`config.mk`:
```
export PLATFORM = asap7
export DESIGN_NAME = waveform_playback_sequencer_flat
export DESIGN_NICKNAME = d
export VERILOG_FILES = /design/src/rtl/waveform_playback_sequencer_if.sv /design/src/rtl/waveform_playback_sequencer.sv /design/src/flat_wrapper.sv
export SDC_FILE = /design/constraint.sdc
export NUM_CORES = 1
export LEC_CHECK = 0
export BUFFER_PORTS_ARGS = -buffer_cell BUFx3_ASAP7_75t_R
export CAP_MARGIN = 20
export CORE_ASPECT_RATIO = 0.7
export CORE_UTILIZATION = 45
export CORNER = TC
export CTS_BUF_LIST = BUFx4_ASAP7_75t_R
export CTS_CLUSTER_DIAMETER = 20
export DETAILED_ROUTE_END_ITERATION = 10
export PLACE_DENSITY = 0.65
export SLEW_MARGIN = 25
export SYNTH_ARGS = -nofsm -noshare
export SYNTH_HDL_FRONTEND = slang
export SYNTH_SLANG_ARGS = --single-unit
export TNS_END_PERCENT = 100
```
`constraint.sdc`:
```
# times in ps, capacitances in fF
create_clock -name clock -period 1070 [get_ports clock]
set_input_delay 107 -clock clock [delete_from_list [all_inputs] [get_ports clock]]
set_output_delay 107 -clock clock [all_outputs]
set_load 2 [all_outputs]
```
`src/rtl/waveform_playback_sequencer_if.sv`:
```
// Control/status bundle between the SPI register block and the waveform playback sequencer.
// The register side uses the master modport and the sequencer uses the slave modport.
interface waveform_playback_sequencer_if #(
  parameter int unsigned ADDRESS_WIDTH = 14,
  parameter int unsigned REPEAT_WIDTH  = 8
);
  logic [ADDRESS_WIDTH-1:0] start_address;
  logic [ADDRESS_WIDTH-1:0] end_address;
  logic                     mode;
  logic [REPEAT_WIDTH-1:0]  repeat_count;
  logic                     trigger;
  logic                     resync;
  logic [ADDRESS_WIDTH-1:0] read_address;
  logic                     blank;
  logic                     sync_out;
  logic                     busy;
  logic                     range_error;

  modport master (
    output start_address, end_address, mode, repeat_count, trigger, resync,
    input  read_address, blank, sync_out, busy, range_error
  );

  modport slave (
    input  start_address, end_address, mode, repeat_count, trigger, resync,
    output read_address, blank, sync_out, busy, range_error
  );
endinterface

```
`src/rtl/waveform_playback_sequencer.sv`:
```
// Read-address sequencer for the waveform RAM port B, with latency-aligned sync and blank.
// Optional macro WAVEFORM_PLAYBACK_ASYNC_TRIGGER_EN: synchronise and edge-detect the trigger.
module waveform_playback_sequencer #(
  parameter int unsigned ADDRESS_WIDTH = 14,
  parameter int unsigned REPEAT_WIDTH  = 8,
  parameter int unsigned SYNC_DELAY    = 3
) (
  input  logic                         clock,
  input  logic                         reset,
  waveform_playback_sequencer_if.slave bus
);

  localparam int unsigned PASS_WIDTH = REPEAT_WIDTH + 1;

  typedef enum logic {
    ST_IDLE    = 1'b0,
    ST_PLAYING = 1'b1
  } state_e;

  state_e                   state_q, state_d;
  logic [ADDRESS_WIDTH-1:0] addr_q, addr_d;
  logic [ADDRESS_WIDTH-1:0] last_q, last_d;
  logic [PASS_WIDTH-1:0]    pass_q, pass_d;
  logic                     burst_q, burst_d;
  logic                     sync_raw_q, sync_raw_d;
  logic                     range_err_q, range_err_d;
  logic                     busy_q;
  logic [SYNC_DELAY-1:0]    sync_sr_q;
  logic [SYNC_DELAY-1:0]    blank_sr_q;

  logic                     trig_evt_c;
  logic                     range_ok_c;
  logic                     at_last_c;
  logic                     wrap_c;
  logic [PASS_WIDTH-1:0]    pass_inc_c;
  logic                     burst_done_c;
  logic                     leave_c;

`ifdef WAVEFORM_PLAYBACK_ASYNC_TRIGGER_EN
  // Two-flop synchroniser plus edge detect; reset to ones so a level held through reset is not an edge.
  logic [2:0] trig_sync_q;
  logic       trig_evt_q;

  always_ff @(posedge clock) begin
    if (reset) begin
      trig_sync_q <= 3'b111;
      trig_evt_q  <= 1'b0;
    end else begin
      trig_sync_q <= {trig_sync_q[1:0], bus.trigger};
      trig_evt_q  <= trig_sync_q[1] & ~trig_sync_q[2];
    end
  end

  assign trig_evt_c = trig_evt_q;
`else
  assign trig_evt_c = bus.trigger;
`endif

  assign range_ok_c   = bus.end_address > bus.start_address;
  assign at_last_c    = addr_q == last_q;
  assign wrap_c       = at_last_c & ~bus.resync;
  assign pass_inc_c   = pass_q + PASS_WIDTH'(1);
  assign burst_done_c = pass_inc_c == (PASS_WIDTH'(bus.repeat_count) + PASS_WIDTH'(1));
  // A continuous loop ends when mode flips to burst; a burst ends after its last counted pass.
  assign leave_c      = wrap_c & (burst_q ? burst_done_c : bus.mode);

  // Next-state and pass bookkeeping.
  always_comb begin
    state_d     = state_q;
    addr_d      = addr_q;
    last_d      = last_q;
    pass_d      = pass_q;
    burst_d     = burst_q;
    sync_raw_d  = 1'b0;
    range_err_d = range_err_q;

    unique case (state_q)
      ST_IDLE: begin
        addr_d = bus.start_address;
        if (!bus.mode || trig_evt_c) begin
          if (range_ok_c) begin
            state_d    = ST_PLAYING;
            last_d     = bus.end_address - ADDRESS_WIDTH'(1);
            pass_d     = '0;
            burst_d    = bus.mode;
            sync_raw_d = 1'b1;
          end else begin
            range_err_d = 1'b1;
          end
        end
      end

      ST_PLAYING: begin
        if (bus.resync || at_last_c) begin
          addr_d = bus.start_address;
          if (wrap_c) begin
            pass_d = pass_inc_c;
          end
          if (leave_c) begin
            state_d = ST_IDLE;
          end else if (!range_ok_c) begin
            range_err_d = 1'b1;
            state_d     = ST_IDLE;
          end else begin
            last_d     = bus.end_address - ADDRESS_WIDTH'(1);
            sync_raw_d = 1'b1;
          end
        end else begin
          addr_d = addr_q + ADDRESS_WIDTH'(1);
        end
      end

      default: begin
        state_d = ST_IDLE;
      end
    endcase
  end

  always_ff @(posedge clock) begin
    if (reset) begin
      state_q     <= ST_IDLE;
      addr_q      <= '0;
      last_q      <= '0;
      pass_q      <= '0;
      burst_q     <= 1'b0;
      sync_raw_q  <= 1'b0;
      range_err_q <= 1'b0;
      busy_q      <= 1'b0;
    end else begin
      state_q     <= state_d;
      addr_q      <= addr_d;
      last_q      <= last_d;
      pass_q      <= pass_d;
      burst_q     <= burst_d;
      sync_raw_q  <= sync_raw_d;
      range_err_q <= range_err_d;
      busy_q      <= state_d == ST_PLAYING;
    end
  end

  // Delay sync and blank by the RAM read latency so they line up with the data word.
  always_ff @(posedge clock) begin
    if (reset) begin
      sync_sr_q  <= '0;
      blank_sr_q <= '1;
    end else begin
      sync_sr_q[0]  <= sync_raw_q;
      blank_sr_q[0] <= ~busy_q;
      for (int i = 1; i < int'(SYNC_DELAY); i++) begin
        sync_sr_q[i]  <= sync_sr_q[i-1];
        blank_sr_q[i] <= blank_sr_q[i-1];
      end
    end
  end

  assign bus.read_address = addr_q;
  assign bus.busy         = busy_q;
  assign bus.range_error  = range_err_q;
  assign bus.sync_out     = sync_sr_q[SYNC_DELAY-1];
  assign bus.blank        = blank_sr_q[SYNC_DELAY-1];

endmodule

```
`src/flat_wrapper.sv`:
```
// flat-port wrapper written by rule: the top's interface ports become plain ports
module waveform_playback_sequencer_flat 
#(
  parameter int unsigned ADDRESS_WIDTH = 14,
  parameter int unsigned REPEAT_WIDTH  = 8,
  parameter int unsigned SYNC_DELAY    = 3
)
  (clock, reset, bus_start_address, bus_end_address, bus_mode, bus_repeat_count, bus_trigger, bus_resync, bus_read_address, bus_blank, bus_sync_out, bus_busy, bus_range_error);
  waveform_playback_sequencer_if #(.ADDRESS_WIDTH(ADDRESS_WIDTH), .REPEAT_WIDTH(REPEAT_WIDTH)) bus_i ();
  input  logic clock;
  input  logic reset;
  input wire logic [$bits(bus_i.start_address)-1:0] bus_start_address;
  input wire logic [$bits(bus_i.end_address)-1:0] bus_end_address;
  input wire logic [$bits(bus_i.mode)-1:0] bus_mode;
  input wire logic [$bits(bus_i.repeat_count)-1:0] bus_repeat_count;
  input wire logic [$bits(bus_i.trigger)-1:0] bus_trigger;
  input wire logic [$bits(bus_i.resync)-1:0] bus_resync;
  output wire logic [$bits(bus_i.read_address)-1:0] bus_read_address;
  output wire logic [$bits(bus_i.blank)-1:0] bus_blank;
  output wire logic [$bits(bus_i.sync_out)-1:0] bus_sync_out;
  output wire logic [$bits(bus_i.busy)-1:0] bus_busy;
  output wire logic [$bits(bus_i.range_error)-1:0] bus_range_error;
  assign bus_i.start_address = bus_start_address;
  assign bus_i.end_address = bus_end_address;
  assign bus_i.mode = bus_mode;
  assign bus_i.repeat_count = bus_repeat_count;
  assign bus_i.trigger = bus_trigger;
  assign bus_i.resync = bus_resync;
  assign bus_read_address = bus_i.read_address;
  assign bus_blank = bus_i.blank;
  assign bus_sync_out = bus_i.sync_out;
  assign bus_busy = bus_i.busy;
  assign bus_range_error = bus_i.range_error;
  waveform_playback_sequencer #(.ADDRESS_WIDTH(ADDRESS_WIDTH), .REPEAT_WIDTH(REPEAT_WIDTH), .SYNC_DELAY(SYNC_DELAY)) u_core (.clock(clock), .reset(reset), .bus(bus_i));
endmodule
```
==> results_dict.tcl <==
set metrics [dict create \
    status "finished clean" \
    wl_m2_um 421 \
    drive_gt1_share_pct 42.33 \
    yosysTopAreaCell "DFFHQNx1" \
    setup_viol 0 \
    core-area_um2 102.6 \
    yosysMostFrequentCell "INVx1" \
    startpoint_type "flip-flop" \
    num_antenna_cells 0 \
    yosysSeqAreaShare_pct 28.67 \
    clk_path_buf_depth 2 \
    root_buffer "BUFx4" \
    wl_m3_um 384 \
    io_buffers 58 \
    dieArea_um2 152.1 \
    worstPathRequired_ps 1124 \
    drc 0 \
    io-pin-count 59 \
    hold_end "u_core.blank_sr_q[1]$_SDFF_PP1_" \
    row_count 31 \
    nets 470 \
    fin_tns_setup_ps 0 \
    ys_ff_latch 47 \
    avgSynthCellArea_um2 0.1268 \
    maxCapViolCount 0 \
    hold_buffers 0 \
    yosys.area.top_type_share_pct 28.67 \
    grt_pass1_vias 3146 \
    fin_crit_ps 461.3 \
    fmax_mhz 2168 \
    cts_buffers 5 \
    hold_viol 0 \
    dr.pass1.iters 2 \
    cts_sinks 47 \
    multi_input_area_um2 30.62 \
    synthToLayoutAreaGrowth_pct 13.57 \
    cp-end-kind "flip-flop" \
    cts_tree "built" \
    drt-initial-drc-count 40 \
    seqCellArea_um2 13.71 \
    reg2reg_from "u_core.bus.read_address[8]$_SDFF_PP0_" \
    place_congestion 0.5341 \
    wl_per_cell_um 1.835 \
    reg2reg_to "u_core.last_q[0]$_SDFFE_PP0P_" \
    synth_commonest_cells "INVx1, DFFHQNx1, XNOR2x2" \
    htreeDepth 2 \
    async_flop_share_pct 0 \
    m4WireLength_um 68 \
    via_per_inst 6.904 \
    clkLatencyLatePin_ps 58 \
    synth_fp_nets 418 \
    post-cts-setup-buffer-count 0 \
    critPathKind "reg2reg" \
    maxSlewViolCount 0 \
    cts-resized-gates 0 \
    min_from "u_core.blank_sr_q[0]$_SDFF_PP1_" \
    dp.cells 484 \
    grt_usage_pct 7.389 \
    synth_flop_cell "DFFHQNx1" \
    period_share_pct 43.12 \
    die_x_um 14.32 \
    synth_area_leaders "DFFHQNx1, XNOR2x2, INVx1, NAND2x1, OA211x2" \
    grt_pass1_wl_um 1445 \
    die_h_um 10.62 \
    critPathArrivalTime_ps 516 \
    synth_area_um2 47.81 \
    final_cells 492 \
    wl_um 903 \
    hp-class "reg2reg" \
    initial_core_util_pct 46.60 \
    power.density_nw_per_um2 2341 \
    dp.final_hpwl_um 708.4 \
    path_max_fanout 30 \
    cellLeakagePower_uw 0.04411 \
    rrSetupSlack_ps 609 \
    finClkSkew_ps 3.390 \
    worst_r2r_path_depth 9 \
    tightest_slew_ps 165.4 \
    synth_cell_types 36 \
    yosys_warnings 1 \
    ir_drop_v 0.0007027 \
    route.antenna.remaining_nets 0 \
    max_slew_margin_pct 48.33 \
    hold_path_depth 1 \
    rsz0062_at_grt "false" \
    grt_max_degree 31 \
    vias 3397 \
    clk_pin_slew_ps 25 \
    synthCells 377 \
    fill_cells 529 \
    grt_overflow 0 \
]
-- metal layers --
| layer | part of all wire (%) | global-route usage [%] |
|---|---|---|
| M7 | 0 | 0 |
| M2 | 47 | 18.44 |
| M5 | 3.2 | 1.969 |
| M4 | 7.5 | 2.620 |
| M3 | 43 | 12.98 |
| M6 | 0 | 0 |
-- critical path, cell delays in order (launching register included) --
cell	delay, ps
DFFHQNx1	74
XNOR2x2	38
AND4x1	35
AND5x1	52
AO21x1	24
BUFx3	48
OA211x2	41
OA31x2	55
NAND2x2	41
OA211x2	44
-- sequential cells by signal, summed over array words and instances (netlist names) --
signal / cells
u_core.sync_sr_q: 3
u_core.bus.read_address: 14
u_core.blank_sr_q: 3
u_core.bus.range_error: 1
u_core.burst_q: 1
u_core.pass_q: 9
u_core.state_q: 1
u_core.last_q: 14
u_core.sync_raw_q: 1
-- worst max path at each step --
stage | from | to | slack, ps | depth (start not counted)
final | u_core.bus.read_address[8]$_SDFF_PP0_ | u_core.last_q[0]$_SDFFE_PP0P_ | 609 | 9
after global routing | u_core.bus.read_address[8]$_SDFF_PP0_ | u_core.last_q[0]$_SDFFE_PP0P_ | 589 | 9
after CTS | u_core.bus.read_address[8]$_SDFF_PP0_ | u_core.last_q[0]$_SDFFE_PP0P_ | 605 | 9
after detailed placement | bus_repeat_count[0] | u_core.last_q[10]$_SDFFE_PP0P_ | 600 | 9
after global placement | bus_repeat_count[0] | u_core.last_q[9]$_SDFFE_PP0P_ | 605 | 9
after floorplan | bus_repeat_count[4] | u_core.last_q[10]$_SDFFE_PP0P_ | 649 | 9
-- cell families (layout without fill, tap and decap cells) --
kind of cell               Yosys count  count (layout)  share of synthesized area, %
and+or+nand+nor                    115             115                         21.99
DFF                                 47              47                         28.67
AOI/OAI and AO/OA                   87              87                         21.23
adders and majority gates            2               2                        0.5489
buffers and inverters               66             119                         7.289
xor gates and xnor gates            60              60                         20.28
-- through the flow --
step           cell area [um2]  total power, uW  setup slack (ps)  util, %  hold WS, ps
2_1_floorplan            47.81            92.95             649.5        -        45.68
3_3_place_gp             53.57            102.2             604.7    52.21        45.78
3_5_place_dp             53.57            102.4             600.4    52.21        46.34
4_1_cts                  54.30            127.8             605.1    52.92        44.23
5_1_grt                  54.30            131.3             589.1    52.92        44.92
6_report                 54.30            127.1             608.7    52.92        44.64
-- power breakdown --
group / internal, uW / leakage, uW / switching [uW]
Clock: 10.6 / 0.000819 / 16.3
Combinational: 22.2 / 0.0328 / 17.6
Sequential: 56.7 / 0.0105 / 3.57
-- area by class of cell --
class | instances | area share (%)
Sequential cell | 47 | 25.24
Tap cell | 62 | 3.330
Multi-Input combinational cell | 264 | 56.39
Clock buffer | 6 | 1.128
Timing Repair Buffer | 59 | 9.506
Inverter | 52 | 4.189
Clock inverter | 2 | 0.2148
-- layout by cell type (no fill, tap or decap), drive strengths merged, types with 12 or more instances in the layout --
master  Yosys  final
XNOR2      52     52
INV        52     54
OA21       14     14
NAND2      27     27
AND2       12     12
OA211      18     18
AO21       23     23
OR3        20     20
BUF        14     65
DFFHQN     47     47
NOR2       23     23
Power figures use the tool's default switching activity.
